`src/rtl/regfile_sequencer_if.sv`:
```
// Instruction-source and register-file signals between regfile_sequencer and its neighbours.
// The master modport is the sequencer's view; the slave modport is the environment's view.
interface regfile_sequencer_if;
    logic        InstrValid;
    logic [31:0] Instruction;
    logic        InstrReady;
    logic        RegWrite;
    logic [1:0]  ReadReg1;
    logic [1:0]  ReadReg2;
    logic [1:0]  WriteReg;
    logic [31:0] WriteData;
    logic [31:0] ReadData1;
    logic [31:0] ReadData2;
    logic        Done;
    logic        Error;

    modport master (
        input  InstrValid, Instruction, ReadData1, ReadData2,
        output InstrReady, RegWrite, ReadReg1, ReadReg2, WriteReg, WriteData, Done, Error
    );

    modport slave (
        output InstrValid, Instruction, ReadData1, ReadData2,
        input  InstrReady, RegWrite, ReadReg1, ReadReg2, WriteReg, WriteData, Done, Error
    );
endinterface

```
`src/rtl/regfile_sequencer.sv`:
```
// Register-file initiator: one instruction at a time, READ/EXEC/WRITE, Done 4 cycles after accept.
// InstrReady is high only in IDLE; NOP and illegal opcodes retire in 1 cycle and keep it high.
module regfile_sequencer (
    input  logic                 Clk,
    input  logic                 Reset,
    regfile_sequencer_if.master  bus
);
    typedef enum logic [1:0] {IDLE, READ, EXEC, WRITE} state_t;

    localparam logic [3:0] OP_NOP  = 4'h0;
    localparam logic [3:0] OP_ADD  = 4'h1;
    localparam logic [3:0] OP_SUB  = 4'h2;
    localparam logic [3:0] OP_AND  = 4'h3;
    localparam logic [3:0] OP_OR   = 4'h4;
    localparam logic [3:0] OP_XOR  = 4'h5;
    localparam logic [3:0] OP_ADDI = 4'h6;
    localparam logic [3:0] OP_SLT  = 4'h7;
    localparam logic [3:0] OP_LUI  = 4'h8;

    state_t      state_q, state_d;
    logic [3:0]  op_q, op_d;
    logic [1:0]  rd_q, rd_d;
    logic [15:0] imm_q, imm_d;
    logic        instr_ready_q, instr_ready_d;
    logic        reg_write_q, reg_write_d;
    logic [1:0]  read_reg1_q, read_reg1_d;
    logic [1:0]  read_reg2_q, read_reg2_d;
    logic [1:0]  write_reg_q, write_reg_d;
    logic [31:0] write_data_q, write_data_d;
    logic        done_q, done_d;
    logic        error_q, error_d;

    logic [3:0]  op_in;
    logic [31:0] alu_result;
    logic        unused_instr_bits;

    assign op_in             = bus.Instruction[31:28];
    assign unused_instr_bits = ^bus.Instruction[21:16];

    always_comb begin
        alu_result = 32'h0;
        case (op_q)
            OP_ADD:  alu_result = bus.ReadData1 + bus.ReadData2;
            OP_SUB:  alu_result = bus.ReadData1 - bus.ReadData2;
            OP_AND:  alu_result = bus.ReadData1 & bus.ReadData2;
            OP_OR:   alu_result = bus.ReadData1 | bus.ReadData2;
            OP_XOR:  alu_result = bus.ReadData1 ^ bus.ReadData2;
            OP_ADDI: alu_result = bus.ReadData1 + {{16{imm_q[15]}}, imm_q};
            OP_SLT:  alu_result = {31'h0, ($signed(bus.ReadData1) < $signed(bus.ReadData2))};
            OP_LUI:  alu_result = {imm_q, 16'h0};
            default: alu_result = 32'h0;
        endcase
    end

    always_comb begin
        state_d       = state_q;
        op_d          = op_q;
        rd_d          = rd_q;
        imm_d         = imm_q;
        instr_ready_d = 1'b0;
        reg_write_d   = 1'b0;
        read_reg1_d   = read_reg1_q;
        read_reg2_d   = read_reg2_q;
        write_reg_d   = write_reg_q;
        write_data_d  = write_data_q;
        done_d        = 1'b0;
        error_d       = 1'b0;

        case (state_q)
            IDLE: begin
                instr_ready_d = 1'b1;
                if (bus.InstrValid) begin
                    // NOP and illegal opcodes retire here without touching any register-file port.
                    if (op_in > OP_LUI) begin
                        error_d = 1'b1;
                    end else if (op_in == OP_NOP) begin
                        done_d = 1'b1;
                    end else begin
                        op_d          = op_in;
                        rd_d          = bus.Instruction[27:26];
                        imm_d         = bus.Instruction[15:0];
                        read_reg1_d   = bus.Instruction[25:24];
                        read_reg2_d   = bus.Instruction[23:22];
                        instr_ready_d = 1'b0;
                        state_d       = READ;
                    end
                end
            end
            READ: begin
                state_d = EXEC;
            end
            EXEC: begin
                write_data_d = alu_result;
                write_reg_d  = rd_q;
                reg_write_d  = 1'b1;
                state_d      = WRITE;
            end
            WRITE: begin
                done_d        = 1'b1;
                instr_ready_d = 1'b1;
                state_d       = IDLE;
            end
            default: begin
                instr_ready_d = 1'b1;
                state_d       = IDLE;
            end
        endcase
    end

    always_ff @(posedge Clk or negedge Reset) begin
        if (!Reset) begin
            state_q       <= IDLE;
            op_q          <= 4'h0;
            rd_q          <= 2'h0;
            imm_q         <= 16'h0;
            instr_ready_q <= 1'b1;
            reg_write_q   <= 1'b0;
            read_reg1_q   <= 2'h0;
            read_reg2_q   <= 2'h0;
            write_reg_q   <= 2'h0;
            write_data_q  <= 32'h0;
            done_q        <= 1'b0;
            error_q       <= 1'b0;
        end else begin
            state_q       <= state_d;
            op_q          <= op_d;
            rd_q          <= rd_d;
            imm_q         <= imm_d;
            instr_ready_q <= instr_ready_d;
            reg_write_q   <= reg_write_d;
            read_reg1_q   <= read_reg1_d;
            read_reg2_q   <= read_reg2_d;
            write_reg_q   <= write_reg_d;
            write_data_q  <= write_data_d;
            done_q        <= done_d;
            error_q       <= error_d;
        end
    end

    assign bus.InstrReady = instr_ready_q;
    assign bus.RegWrite   = reg_write_q;
    assign bus.ReadReg1   = read_reg1_q;
    assign bus.ReadReg2   = read_reg2_q;
    assign bus.WriteReg   = write_reg_q;
    assign bus.WriteData  = write_data_q;
    assign bus.Done       = done_q;
    assign bus.Error      = error_q;
endmodule

```
`src/flat_wrapper.sv`:
```
// flat-port wrapper written by rule: the top's interface ports become plain ports
module regfile_sequencer_flat 
  (Clk, Reset, bus_InstrValid, bus_Instruction, bus_ReadData1, bus_ReadData2, bus_InstrReady, bus_RegWrite, bus_ReadReg1, bus_ReadReg2, bus_WriteReg, bus_WriteData, bus_Done, bus_Error);
  regfile_sequencer_if bus_i ();
  input  logic Clk;
  input  logic Reset;
  input wire logic [$bits(bus_i.InstrValid)-1:0] bus_InstrValid;
  input wire logic [$bits(bus_i.Instruction)-1:0] bus_Instruction;
  input wire logic [$bits(bus_i.ReadData1)-1:0] bus_ReadData1;
  input wire logic [$bits(bus_i.ReadData2)-1:0] bus_ReadData2;
  output wire logic [$bits(bus_i.InstrReady)-1:0] bus_InstrReady;
  output wire logic [$bits(bus_i.RegWrite)-1:0] bus_RegWrite;
  output wire logic [$bits(bus_i.ReadReg1)-1:0] bus_ReadReg1;
  output wire logic [$bits(bus_i.ReadReg2)-1:0] bus_ReadReg2;
  output wire logic [$bits(bus_i.WriteReg)-1:0] bus_WriteReg;
  output wire logic [$bits(bus_i.WriteData)-1:0] bus_WriteData;
  output wire logic [$bits(bus_i.Done)-1:0] bus_Done;
  output wire logic [$bits(bus_i.Error)-1:0] bus_Error;
  assign bus_i.InstrValid = bus_InstrValid;
  assign bus_i.Instruction = bus_Instruction;
  assign bus_i.ReadData1 = bus_ReadData1;
  assign bus_i.ReadData2 = bus_ReadData2;
  assign bus_InstrReady = bus_i.InstrReady;
  assign bus_RegWrite = bus_i.RegWrite;
  assign bus_ReadReg1 = bus_i.ReadReg1;
  assign bus_ReadReg2 = bus_i.ReadReg2;
  assign bus_WriteReg = bus_i.WriteReg;
  assign bus_WriteData = bus_i.WriteData;
  assign bus_Done = bus_i.Done;
  assign bus_Error = bus_i.Error;
  regfile_sequencer u_core (.Clk(Clk), .Reset(Reset), .bus(bus_i));
endmodule
```
`config.mk`:
```
export PLATFORM = ihp-sg13g2
export DESIGN_NAME = regfile_sequencer_flat
export DESIGN_NICKNAME = d
export VERILOG_FILES = /design/src/rtl/regfile_sequencer_if.sv /design/src/rtl/regfile_sequencer.sv /design/src/flat_wrapper.sv
export SDC_FILE = /design/constraint.sdc
export NUM_CORES = 1
export LEC_CHECK = 0
export BUFFER_PORTS_ARGS = -buffer_cell sg13g2_buf_2
export CORE_MARGIN = 30
export CORE_UTILIZATION = 65
export CTS_CLUSTER_SIZE = 4
export DETAILED_ROUTE_END_ITERATION = 16
export GPL_ROUTABILITY_DRIVEN = 0
export MAX_ROUTING_LAYER = Metal4
export PLACE_DENSITY = 0.9
export SLEW_MARGIN = 40
export SYNTH_ARGS = -nofsm -noshare
export SYNTH_HDL_FRONTEND = slang
export SYNTH_SLANG_ARGS = --single-unit
```
`constraint.sdc`:
```
create_clock -name Clk -period 4.8 [get_ports Clk]
set_input_delay 0.24 -clock Clk [delete_from_list [all_inputs] [get_ports Clk]]
set_output_delay 0.24 -clock Clk [all_outputs]
set_load 0.01 [all_outputs]
```
==> summary by stage, run 1 <==
Finish
Once layout is done, the placed cells without fillers occupy 15500 µm². The finished layout holds approximately 1300 standard cells, fillers aside. Compared with the post-synthesis result, the final layout area differs by 12.4%.

In the final design database the tool counted 1381 nets. The fraction of layout cells with a size suffix above 1 is approximately an eighth. 0 antenna diodes ended up in the layout.

Hold path
The path class of the tightest hold or removal check is in -> reg. The startpoint identified for the worst hold timing path is bus_Instruction[31]. The worst hold path passes through 3 cells. The end of the worst hold path is u_core.bus.Error.

STA
The fraction of the cycle the final worst path needs is between 70% and 80%. The worst pin sits at a relative slew slack of between 70% and 80%. The total of endpoints with negative setup slack in the final report is 0. The setup total negative slack is 0 ns. The max-slew violation count is 0. The number of hold violations in the final report is 0. Subtracting the final worst setup slack from the clock period gives between 3 and 4 ns.

Final hold analysis gives a worst-case slack of 0.110 ns. The number of max-fanout violations in the final report was 1. The setup clock skew after layout is 0.00653 ns.

The slew of the pin with the lowest slew margin is between 0.6 and 0.7 ns. The top achievable clock speed is 286 MHz. Setup repair after global routing left no endpoint under its margin.

Clock network
CTS built an H-tree with a depth of 4. The clock-pin slew reported for the worst setup and hold paths after clock tree synthesis is about 0.030 ns. The clock tree from TritonCTS is built. The CTS root buffer is sg13g2_buf_8.

The number of buffers inserted by hold repair at cts is 0. The number of clock buffers added by TritonCTS is 17. The largest buffer count on any clock path is 2. At the later pin of the worst-skew pair, clock insertion delay measures 0.30 ns. Buffers added to address setup during post-CTS repair amount to 0. After clock tree synthesis, the repair step resized 0 gates.

Clock tree synthesis found a total of between 60 and 70 sinks.

Place
Summed over all nets, the half-perimeter wirelength after detailed placement is just under 30000 µm. The number of cells after detailed placement is 1263. After detailed placement, the total cell area comes to 14700 µm². During placement, the flow inserted port buffers numbering 134.

Global route
Summed over all layers, the global routing overflow is 0. The number of antenna violations at the first check in global routing came to 0. For this run, global-route usage on Metal3 was measured as 17.2%. For this run, global-route usage on Metal4 was measured as slightly above 1%.

The all-layer global routing usage is 15.9%. The number of global-route vias before repair is 8181. The maximum number of pins on one net before global-route repair is 17. The Metal2 track demand over resource is 29.0%. The layer flagged by global routing as most heavily used is Metal2. The first global-routing pass estimated 55700 µm of wire.

Detailed routing
After the first detailed-routing iteration, the DRC count stood at ~830. The via count of the routed design is 8959. The first-pass iteration count of the detailed router is 5. After detailed routing, the number of remaining DRC violations is 0. After detailed routing, the total wire length is 37300 µm. The wire length per cell is 28.8 µm. In this run the remaining antenna-violating nets after routing total 0. Using the TritonRoute via totals, the vias-per-cell ratio works out to 6.92.

Logic synthesis
The net count of the mapped netlist is 1251. The cell with the most instances after synthesis is sg13g2_o21ai_1. The fraction of the yosys area taken by sequential cells is 23.4%. In the synthesized netlist, the cells that appear most often are 144 x sg13g2_o21ai_1, 135 x sg13g2_nand2_1, 100 x sg13g2_buf_1. The number of warning messages in the yosys log is 1. The distinct cell type count of the synthesized netlist is 33. After synthesis, the cell types taking the most area are sg13g2_dfrbpq_1 23%, sg13g2_o21ai_1 9.4%, sg13g2_xnor2_1 8.3%.

The flip-flop and latch count after synthesis is 66. The area fraction of the dominant cell type after synthesis is 23.4%. sg13g2_dfrbpq_1 takes more of the synthesized area than any other cell. The cell area that synthesis handed to floorplanning was roughly 14000 µm².

The synthesized instance count is 1152. Each instance of the synthesized netlist takes up on average 12.0 µm². The leading register cell type out of synthesis is sg13g2_dfrbpq_1.

Worst setup path
In this run the critical register-to-register path is launched from u_core.op_q[3]. In this run the worst path has a maximum fanout of 8. For the worst flop-to-flop path, the logic depth is 17. The master of the slowest instance on the critical path is sg13g2_a221oi_1. The worst flop-to-flop path endpoint is u_core.bus.WriteData[31]. The setup path with the least slack is of type reg -> reg. The setup check on the worst reg-to-reg path leaves a slack of 1.30 ns. For this run, the slowest stage of the critical path takes around 0.47 ns. For the worst setup path, the data required time is 4.98 ns. The nature of the critical path endpoint is a register. The kind of cell adding the most delay to the critical path is compound AO/OA/AOI/OAI gates.

Together, buffers and inverters on the worst path number 3. Walking the worst path, the cells encountered are buf_1 -> or2_1 -> buf_1 -> nor2_2 -> buf_1 -> a21oi_1 -> a221oi_1 -> or3_1 -> a21o_2 -> a221oi_1 -> a22oi_1 -> o21ai_1 -> a21oi_2 -> a221oi_1 -> mux2_1 -> o21ai_1 -> a22oi_1. The critical path launch point type is a register.

STA puts the critical path data arrival time at between 3 and 4 ns.

Floorplanning
The floorplan die height is just over 200 µm. After floorplanning, the core was divided into 38 placement rows. The die is approximately 210 µm wide. The area of the placeable core is 20900 µm². The well-tap cell count is 0. The die covers 42400 µm². 141 I/O pins were placed.

The initial standard-cell utilization of the core is 66.2%.

Pwr
Net switching is 37.4% of the power. The internal cell power is 2.28 mW. The switching power summed over all nets is 1.36 mW. Combinational logic is responsible for 44.9% of the overall power.

The analysis attributes to cell leakage a power of 431 nW. The share of power burned in registers is 34.7%. The share of power burned in the clock network is 20.4%.

The maximum vdd ir drop is 0.00491 V. The cell area power density is 234 nW/µm².

Run status
The final reports fail on max-fanout violations. The flow ran to the end, but the final reports show violations.

Flow run
The number of max-cap violations is 0.
==> cells in the final DEF (no fill, tap or decap), types with 4 or more instances in the layout <==
| cell | n |
|---|---|
| sg13g2_o21ai_1 | 144 |
| sg13g2_nand2_1 | 135 |
| sg13g2_buf_2 | 134 |
| sg13g2_inv_1 | 96 |
| sg13g2_a21oi_1 | 95 |
| sg13g2_buf_1 | 91 |
| sg13g2_nor2_1 | 80 |
| sg13g2_xnor2_1 | 79 |
| sg13g2_dfrbpq_1 | 66 |
| sg13g2_a22oi_1 | 50 |
| sg13g2_a221oi_1 | 46 |
| sg13g2_mux2_1 | 40 |
| sg13g2_nand3_1 | 30 |
| sg13g2_nand2b_1 | 26 |
| sg13g2_a21o_1 | 26 |
| sg13g2_xor2_1 | 23 |
| sg13g2_nor2b_1 | 22 |
| sg13g2_and2_1 | 19 |
| sg13g2_nor3_1 | 18 |
| sg13g2_or2_1 | 16 |
| sg13g2_buf_16 | 16 |
| sg13g2_nor4_1 | 8 |
| sg13g2_nand4_1 | 7 |
| sg13g2_and3_1 | 6 |
| sg13g2_nand3b_1 | 5 |
| sg13g2_or3_1 | 4 |
==> through the flow <==
stage	util, %	setup WS (ns)	total power, mW
global placement	70.5	1.50	2.82
floorplan	-	2.28	2.39
finish	74.4	1.30	3.64
global route	74.4	1.10	3.84
CTS	74.4	1.39	3.62
detailed placement	70.5	1.42	2.86
==> cell type report <==
cell class                      count  area, µm²
Inverter                           82        446
Fill cell                         998       5340
Timing Repair Buffer              225       1880
Clock inverter                     14       76.2
Sequential cell                    66       3230
Multi-Input combinational cell    890       9170
Clock buffer                       17        749
==> cell families after synthesis <==
kind of cell | synth area share (%)
buffers and inverters | 10.4
AND/OR/NAND/NOR | 23.1
XOR/XNOR | 10.7
multiplexers | 5.25
flip-flops | 23.4
AO/OA/AOI/OAI | 27.2
==> sequential cells by signal, indices dropped and copies added, names as in the netlist <==
name	cells
u_core.bus.Done	1
u_core.bus.Error	1
u_core.bus.InstrReady	1
u_core.bus.ReadReg1	2
u_core.bus.ReadReg2	2
u_core.bus.RegWrite	1
u_core.bus.WriteData	32
u_core.bus.WriteReg	2
u_core.imm_q	16
u_core.op_q	4
u_core.rd_q	2
u_core.state_q	2
==> how the worst max path moves through the flow <==
stage                        start                  endpoint  slack [ns]  depth (start not counted)
CTS                 u_core.op_q[3]  u_core.bus.WriteData[31]        1.39                         17
global route        u_core.op_q[3]  u_core.bus.WriteData[31]        1.10                         17
detailed placement  u_core.op_q[3]  u_core.bus.WriteData[31]        1.42                         17
global placement    u_core.op_q[3]  u_core.bus.WriteData[31]        1.50                         17
floorplan           u_core.op_q[0]  u_core.bus.WriteData[31]        2.28                         19
finish              u_core.op_q[3]  u_core.bus.WriteData[31]        1.30                         17
==> worst reg2reg max path, stage delays in order, from the launching register on <==
cell,delay [ns]
sg13g2_dfrbpq_1,0.18
sg13g2_buf_1,0.17
sg13g2_or2_1,0.15
sg13g2_buf_1,0.18
sg13g2_nor2_2,0.07
sg13g2_buf_1,0.17
sg13g2_a21oi_1,0.22
sg13g2_a221oi_1,0.13
sg13g2_or3_1,0.17
sg13g2_a21o_2,0.15
sg13g2_a221oi_1,0.47
sg13g2_a22oi_1,0.22
sg13g2_o21ai_1,0.16
sg13g2_a21oi_2,0.14
sg13g2_a221oi_1,0.36
sg13g2_mux2_1,0.25
sg13g2_o21ai_1,0.10
sg13g2_a22oi_1,0.07
==> routing by layer <==
layer,share of wire [%],routed length (µm)
Metal5,0,0
Metal4,11,4230
Metal3,42,15700
Metal2,46,17300
==> power by group through the flow <==
stage,Clock (mW),Sequential (mW),Combinational [mW]
after global routing,0.771,1.29,1.78
after floorplan,0,1.24,1.15
after global placement,0,1.26,1.56
after detailed placement,0,1.27,1.59
after CTS,0.745,1.27,1.61
final,0.742,1.26,1.63
Note: power is estimated with default switching activity, not from simulation.
==> inputs of run 2 (changes only) <==
--- a/config.mk
+++ b/config.mk
@@ -7,12 +7,12 @@
 export LEC_CHECK = 0
 export BUFFER_PORTS_ARGS = -buffer_cell sg13g2_buf_2
 export CORE_MARGIN = 30
-export CORE_UTILIZATION = 65
+export CORE_UTILIZATION = 60
 export CTS_CLUSTER_SIZE = 4
 export DETAILED_ROUTE_END_ITERATION = 16
 export GPL_ROUTABILITY_DRIVEN = 0
 export MAX_ROUTING_LAYER = Metal4
-export PLACE_DENSITY = 0.9
+export PLACE_DENSITY = 0.84
 export SLEW_MARGIN = 40
 export SYNTH_ARGS = -nofsm -noshare
 export SYNTH_HDL_FRONTEND = slang
==> constraint.sdc (replaced) <==
create_clock -name Clk -period 3.55 [get_ports Clk]
set_input_delay 0.1775 -clock Clk [delete_from_list [all_inputs] [get_ports Clk]]
set_output_delay 0.1775 -clock Clk [all_outputs]
set_load 0.01 [all_outputs]
==> summary by stage, run 2 (synthesis results as in run 1) <==
Floorplanning
The area of the placeable core is 22900 µm² (+9.4%). The I/O pin total is 141 (unchanged). The die area is 44900 µm² (+5.9%).

The row count is 40 (+5.3%). The initial standard-cell utilization of the core is 60.5% (-5.7 points). The die width was 212 µm (+2.9%).

The floorplan die height was 212 µm (+2.9%). The well-tap cell count was 0 (unchanged).

Pwr
The internal cell power came to 3.08 mW (+35%). The combinational cell fraction of total power is 44.8% (about the same). The switching power share of the total was 36.7% (-0.68 points).

The cell area power density was 312 nW/µm² (+33%). The final total power is 4.87 mW (+34%). The share of power burned in registers is 35.1% (+0.4 points). The share of power burned in the clock network came to 20.1% (-0.3 points). The maximum vdd ir drop was 0.00872 V (+78%).

The switching power summed over all nets is 1.79 mW (+31%). The leakage power came to 544 nW (+26%).

Detailed routing
The wire length per cell is 27.7 µm (-3.7%). The via count of the routed design was 8624 (-3.7%). The remaining antenna violation count after routing was 0 (unchanged).

The first-pass iteration count of the detailed router is 5 (unchanged). The average via count per standard cell was 6.66 (-3.8%). The post-detailed-routing wire length was 35900 µm (-3.6%). The post-detailed-route DRC marker count is 0 (unchanged). The number of violations reported at the end of detailed-routing iteration 0 came to 594 (-29%).

Worst setup path
The arrival time at the worst endpoint is 3.32 ns (-0.36 ns). In this run the critical register-to-register path is captured at u_core.bus.WriteData[31]. Counting stages on the worst path, the most repeated cell is sg13g2_a221oi_1. The worst-case reg-to-reg path depth was 17 (unchanged). STA classifies the critical path endpoint as a register.

The worst setup path is of the reg -> reg kind. The delay of the slowest critical-path stage is 0.35 ns (-0.12 ns). The master of the slowest instance on the critical path is sg13g2_a221oi_1. The launch point of the worst reg-to-reg path is u_core.op_q[1]. The kind of cell adding the most delay to the critical path is compound AO/OA/AOI/OAI gates. The required time of the worst setup path is 3.73 ns (-1.25 ns). The register-to-register path setup slack is 0.41 ns (-0.89 ns). The worst setup path is launched from a register. The critical path buffer and inverter count is 3 (unchanged).

The critical path goes through buf_1 -> nand2_1 -> buf_1 -> o21ai_1 -> a221oi_1 -> a221oi_1 -> a221oi_1 -> a21o_2 -> a221oi_1 -> buf_1 -> a22oi_1 -> o21ai_1 -> a21oi_2 -> a221oi_1 -> mux2_1 -> o21ai_1 -> a22oi_1. The highest net fanout along the worst path is 8 (unchanged).

Finish
The fraction of layout cells with a size suffix above 1 is 12.3% (+0.068 points). The area taken by flip-flops and latches was 3230 µm² (unchanged). The leading cell type in the layout, fill and taps excluded is sg13g2_o21ai_1. In the layout the commonest cells are 144 x sg13g2_o21ai_1, 135 x sg13g2_nand2_1, 135 x sg13g2_buf_2. The layout filler cell count is 1193 (+20%). The finished layout cell area came to 15600 µm² (+0.23%). The final instance count without filler cells is 1295 (+0.077%). The antenna diode count is 0 (unchanged). The flip-flop count of the largest register, all copies and words added was 32 (unchanged). The number of nets at the end of the flow was 1382 (+0.072%). The multi-input gate area in the final layout is 9170 µm² (unchanged). The utilization after layout is 68.2% (-6.3 points). The relative area change from synthesis to final layout is 12.7%.

Run status
The final reports fail on max-fanout violations. The flow ran to the end, but the final reports show violations.

Clock network
The clock tree from TritonCTS is built. The setup fix buffers added after clock tree synthesis was 0 (unchanged). The H-tree depth is 4 (unchanged). The largest buffer count on any clock path is 2 (unchanged). The number of CTS-inserted buffers is 17 (unchanged).

The number of buffers inserted by hold repair at cts is 0 (unchanged). In this run the clock root is driven by a sg13g2_buf_8. The latest clock arrival within the worst-skew pair is 0.31 ns (about the same). The clock-pin slew reported for the worst setup and hold paths after clock tree synthesis was 0.03 ns (about the same). The number of clock sinks came to 66 (unchanged). The post-cts sizing count is 0 (unchanged).

STA
The setup total negative slack is 0 ns (unchanged). The final worst-path setup slack is 0.413 ns (-0.888 ns). The number of max-fanout violations in the final report came to 1 (unchanged). The top achievable clock speed is 319 MHz (+12%). The final critical delay including setup and external delays came to 3.14 ns (-0.362 ns).

The headroom to the max-slew limit came to 73.5% (about the same). The setup clock skew after layout came to 0.0210 ns (+0.0144 ns). The fraction of the cycle the final worst path needs is 88.4% (+15 points). The number of hold violations in the final report is 0 (unchanged). Setup repair after global routing left no endpoint under its margin. The total of endpoints with negative setup slack in the final report is 0 (unchanged). The worst hold-check slack is 0.0445 ns (-0.0659 ns). The max-slew violation count is 0 (unchanged).

The slew of the pin with the lowest slew margin came to 0.665 ns (-0.00149 ns).

Global route
The number of global-route vias before repair was 8219 (+0.46%). The Metal2 track demand over resource was 25.1% (-3.8 points). The maximum number of pins on one net before global-route repair came to 17 (unchanged). The global route total overflow is 0 (unchanged). The Metal3 routing resource usage after global routing is 17.0% (-0.16 points). The layer flagged by global routing as most heavily used is Metal2. The number of antenna violations at the first check in global routing is 0 (unchanged).

The Metal4 global-route usage came to 0.468% (-0.57 points). The all-layer global routing usage is 14.5% (-1.4 points). The global-route wire length before repair came to 54500 µm (-2.2%).

Place
The placed wire-length estimate is 29500 µm (+0.66%). The placed standard-cell area came to 14700 µm² (about the same). The number of cells after detailed placement came to 1261 (-0.16%). The count of buffers inserted at the top-level ports is 134 (unchanged). The worst setup timing slack at the placement stage was 0.493 ns (-0.928 ns).

Hold path
The depth of the worst hold-timing path is 3 (unchanged). The path class of the lowest-slack min-delay path is in -> reg. The end of the worst hold path is u_core.bus.Error. The startpoint of the worst hold path is bus_Instruction[31].

Flow run
The number of max-cap violations is 0 (unchanged).
[run 2: cell types whose count changed in the layout (fill, tap and decap cells not counted), sizes merged]
cell,before,now
dlygate4sd3,0,3
buf,242,240
[run 2: worst register-to-register path, stage by stage, from the launching register on]
cell and delay [ns]:
sg13g2_dfrbpq_1 0.19, sg13g2_buf_1 0.15, sg13g2_nand2_1 0.19, sg13g2_buf_1 0.18
sg13g2_o21ai_1 0.14, sg13g2_a221oi_1 0.15, sg13g2_a221oi_1 0.20, sg13g2_a221oi_1 0.14
sg13g2_a21o_2 0.18, sg13g2_a221oi_1 0.15, sg13g2_buf_1 0.19, sg13g2_a22oi_1 0.13
sg13g2_o21ai_1 0.13, sg13g2_a21oi_2 0.14, sg13g2_a221oi_1 0.35, sg13g2_mux2_1 0.24
sg13g2_o21ai_1 0.10, sg13g2_a22oi_1 0.06
[run 2: power groups by stage]
stage               logic (mW)  registers (mW)  clock network (mW)
floorplan                 1.56            1.67                   0
global placement          2.10            1.70                   0
detailed placement        2.15            1.71                   0
CTS                       2.16            1.71               0.996
global route              2.39            1.74                1.03
finish                    2.18            1.71               0.980
[run 2: metal layers]
metal | vias up | wire length (µm)
Metal1 | 4269 | -
Metal2 | 3884 | 16900
Metal3 | 471 | 16200
Metal4 | 0 | 2850
Metal5 | - | 0
[run 2: worst max path at each step]
stage                                           to           start  slack (ns)  cells past startpoint
after floorplan           u_core.bus.WriteData[31]  u_core.op_q[0]        1.03                     19
after global placement    u_core.bus.WriteData[31]  u_core.op_q[1]        0.55                     17
after detailed placement  u_core.bus.WriteData[31]  u_core.op_q[1]        0.49                     17
after CTS                 u_core.bus.WriteData[31]  u_core.op_q[1]        0.47                     16
after global routing      u_core.bus.WriteData[31]  u_core.op_q[1]        0.24                     17
final                     u_core.bus.WriteData[31]  u_core.op_q[1]        0.41                     17
[run 2: final cells by class]
| cell class | count | area share, % |
|---|---|---|
| flip-flops and latches | 66 | 20.7 |
| inverters | 82 | 2.86 |
| repair buffers | 226 | 12.3 |
| clock buffers | 17 | 4.81 |
| multi-input cells | 890 | 58.8 |
| clock inverters | 14 | 0.489 |
==> inputs of run 3 (changes only) <==
--- a/config.mk
+++ b/config.mk
@@ -5,14 +5,15 @@
 export SDC_FILE = /design/constraint.sdc
 export NUM_CORES = 1
 export LEC_CHECK = 0
+export ABC_AREA = 1
 export BUFFER_PORTS_ARGS = -buffer_cell sg13g2_buf_2
 export CORE_MARGIN = 30
-export CORE_UTILIZATION = 60
+export CORE_UTILIZATION = 58
 export CTS_CLUSTER_SIZE = 4
 export DETAILED_ROUTE_END_ITERATION = 16
 export GPL_ROUTABILITY_DRIVEN = 0
 export MAX_ROUTING_LAYER = Metal4
-export PLACE_DENSITY = 0.84
+export PLACE_DENSITY = 0.83
 export SLEW_MARGIN = 40
 export SYNTH_ARGS = -nofsm -noshare
 export SYNTH_HDL_FRONTEND = slang
==> summary by stage, run 3 <==
Global route
The number of antenna violations at the first check in global routing is 0 (unchanged). The global-route wire length before repair was 47400 µm (-13%). The number of global-route vias before repair is 7113 (-13%). The global route total overflow came to 0 (unchanged). The all-layer global routing usage is 13.8% (-0.70 points).

The maximum number of pins on one net before global-route repair is 17 (unchanged).

Finish
The fraction of layout cells with a size suffix above 1 was 15.2% (+2.9 points). The number of nets at the end of the flow is 1366 (-1.2%). The library cell used most frequently in the layout, excluding fill and tap cells, is sg13g2_nand2_1.

The antenna diode count is 0 (unchanged). The multi-input gate area in the final layout is 7300 µm² (-20%). The flip-flop count of the largest register, all copies and words added is 32 (unchanged). The finished layout cell area is 14100 µm² (-9.2%).

The area taken by flip-flops and latches is 3240 µm² (+0.17%). In the layout the commonest cells are 189 x sg13g2_nand2_1, 169 x sg13g2_inv_1, 145 x sg13g2_nor2_1. The layout filler cell count came to 1012 (-15%).

The area growth from synthesis to layout is 21.4%.

Logic synthesis
The compound-gate portion of the synthesized area is 17.0% (-10 points). By area, the combinational part of the netlist is dominated by simple AND/OR/NAND/NOR gates. By count the netlist is led by 196 x sg13g2_nand2_1, 156 x sg13g2_inv_1, 146 x sg13g2_nor2_1.

After synthesis, the cell types taking the most area are sg13g2_dfrbpq_1 28%, sg13g2_nand2_1 12%, sg13g2_nor2_1 9.1%. The flip-flop and latch count after synthesis is 66 (unchanged). The fraction of the yosys area taken by sequential cells was 27.7% (+4.4 points). The synthesized instance count is 1057 (-8.2%). The net count of the mapped netlist is 1156 (-7.6%). The average size of a mapped cell is 11.0 µm² (-8.2%). The distinct cell type count of the synthesized netlist is 31 (-6.1%).

The leading register cell type out of synthesis is sg13g2_dfrbpq_1. The area of the mapped netlist is 11700 µm² (-16%). The simple-gate share of the synthesized area was 37.7% (+15 points). The post-synthesis xor/xnor area fraction was 3.86% (-6.8 points). The mux contribution to synthesized area is 3.89% (-1.4 points). The number of warning messages in the yosys log is 1 (unchanged).

Among all cell types in the netlist, the one instantiated most often is sg13g2_nand2_1. The area fraction of the dominant cell type after synthesis is 27.7% (+4.4 points). Of all cell types, the one taking the most synthesized area is sg13g2_dfrbpq_1.

Hold path
In this run the most critical hold path is launched from bus_InstrValid. The path class of the lowest-slack min-delay path is in -> reg. The depth of the worst hold-timing path is 3 (unchanged). The end of the worst hold path is u_core.bus.Error.

Clock network
The number of clock sinks is 66 (unchanged). The latest clock arrival within the worst-skew pair is 0.30 ns (about the same). The clock-pin slew reported for the worst setup and hold paths after clock tree synthesis is 0.03 ns (about the same). The number of CTS-inserted buffers was 17 (unchanged).

TritonCTS built the clock tree. The largest buffer count on any clock path is 2 (unchanged). The tree is rooted in a sg13g2_buf_8. The H-tree depth was 4 (unchanged).

Floorplanning
The floorplan die height is 202 µm (-4.8%). The I/O pin total is 141 (unchanged). The die width is 202 µm (-4.8%). The die area came to 40700 µm² (-9.3%). The initial standard-cell utilization of the core is 59.0% (-1.5 points). The area of the placeable core is 19700 µm² (-14%).

The row count came to 37 (-7.5%). The well-tap cell count is 0 (unchanged).

Worst setup path
The worst-case reg-to-reg path depth is 36 (+19). By instance count, the cell type seen most on the critical path is sg13g2_buf_1. The worst flop-to-flop path endpoint is u_core.bus.WriteData[14]. The master of the slowest instance on the critical path is sg13g2_o21ai_1.

The register-to-register path setup slack came to 0.04 ns (-0.38 ns). The worst setup path is launched from a register. The delay of the slowest critical-path stage was 0.20 ns (-0.15 ns). The arrival time at the worst endpoint is 3.69 ns (+0.37 ns).

The highest net fanout along the worst path came to 6 (-2). The required time of the worst setup path came to 3.73 ns (about the same). The launch point of the worst reg-to-reg path is u_core.op_q[2]. The nature of the critical path endpoint is a register. The startpoint-to-endpoint class of the critical path is reg -> reg.

STA
The setup clock skew after layout is 0.00800 ns (-0.0130 ns). The final critical delay including setup and external delays is 3.51 ns (+0.376 ns). The total of endpoints with negative setup slack in the final report is 0 (unchanged). The setup total negative slack was 0 ns (unchanged). The fraction of the cycle the final worst path needs is 98.9% (+11 points). The slew of the pin with the lowest slew margin was 0.401 ns (-0.264 ns).

Setup repair after global routing could not meet its margin everywhere. The number of hold violations in the final report is 0 (unchanged). The final worst-path setup slack is 0.0377 ns (-0.376 ns). The worst hold-check slack is 0.0663 ns (+0.0218 ns).

The max-slew violation count was 0 (unchanged). The top achievable clock speed is 285 MHz (-11%). The number of max-fanout violations in the final report came to 1 (unchanged). The headroom to the max-slew limit is 84.0% (+11 points).

Flow run
The number of max-cap violations was 0 (unchanged).

Place
The worst setup timing slack at the placement stage is 0.108 ns (-0.385 ns). The count of buffers inserted at the top-level ports is 134 (unchanged). The placed standard-cell area is 12900 µm² (-12%).

The placed wire-length estimate is 25100 µm (-15%).

Detailed routing
The average via count per standard cell is 6.00 (-9.9%). The first-pass iteration count of the detailed router came to 5 (unchanged). The via count of the routed design is 7678 (-11%). The post-detailed-route DRC marker count was 0 (unchanged). The remaining antenna violation count after routing is 0 (unchanged). The number of violations reported at the end of detailed-routing iteration 0 was 697 (+17%). The post-detailed-routing wire length is 31800 µm (-12%). The wire length per cell came to 24.9 µm (-10%).

Run status
The final reports fail on max-fanout violations. The flow ran to the end, but the final reports show violations.

Pwr
The leakage power is 433 nW (-20%). The cell area power density is 311 nW/µm² (-0.31%). The maximum vdd ir drop is 0.0114 V (+31%).
## run 3: cell types whose count changed after synthesis, sizes merged, moves of 15 or more
cell,before,now
a21o,28,7
a221oi,46,8
a22oi,50,26
buf,114,36
inv,82,157
mux2,40,25
nand2,136,218
nand3,30,47
nor2,82,148
nor3,18,37
o21ai,144,80
or2,16,0
xnor2,79,14
## run 3: how the worst max path moves through the flow
stage	start	to
floorplan	u_core.op_q[2]	u_core.bus.WriteData[30]
global placement	u_core.op_q[2]	u_core.bus.WriteData[30]
detailed placement	u_core.op_q[1]	u_core.bus.WriteData[31]
CTS	u_core.op_q[1]	u_core.bus.WriteData[31]
global route	u_core.op_q[2]	u_core.bus.WriteData[14]
finish	u_core.op_q[2]	u_core.bus.WriteData[14]
## run 3: final cells by class
cell class	instances	share of cell area [%]
clock buffer	17	5.30
clock inverter	14	0.539
timing repair buffer	227	13.6
multi-input combinational	798	51.6
sequential	66	22.9
inverter	157	6.07
## run 3: report_power, final
group	total, mW	internal [mW]	switching (mW)
registers	1.66	1.51	0.149
logic	1.76	0.722	1.03
clock network	0.990	0.686	0.304
total	4.40	2.92	1.49
## run 3: what timing repair did
item / in CTS / in global routing
setup buffers: 0 / 42
setup endpoints to repair: 0 / 7
gates resized for setup: 0 / 16
hold buffers: 0 / 0
## run 3: stage by stage
step	util, %	cells	power, mW
after floorplan	-	1057	2.71
after global placement	65.6	1206	3.28
after detailed placement	65.6	1206	3.32
after CTS	69.8	1237	4.33
after global routing	71.7	1279	4.67
final	71.7	1279	4.40
## run 3: logic make-up (layout without fill, tap and decap cells)
kind of cell,after synthesis,in the layout
multiplexers,25,25
XOR/XNOR,31,31
AND/OR/NAND/NOR,538,538
AO/OA/AOI/OAI,204,204
buffers and inverters,193,415
flip-flops,66,66
## run 3: per-layer routing
metal   GRT usage (%)  up-vias  routed length, µm
Metal1              -     3901                  -
Metal2           24.6     3373              15600
Metal3           15.9      404              13700
Metal4          0.286        0               2480
Metal5              -        -                  0
## run 3: worst max-delay path: cells and delay by family, from the launching register on
kind	cells	cell delay [ns]
AO/OA/AOI/OAI	1	0.20
XOR/XNOR	1	0.18
buffers and inverters	16	1.07
flip-flops	1	0.19
multiplexers	1	0.13
AND/OR/NAND/NOR	17	1.59
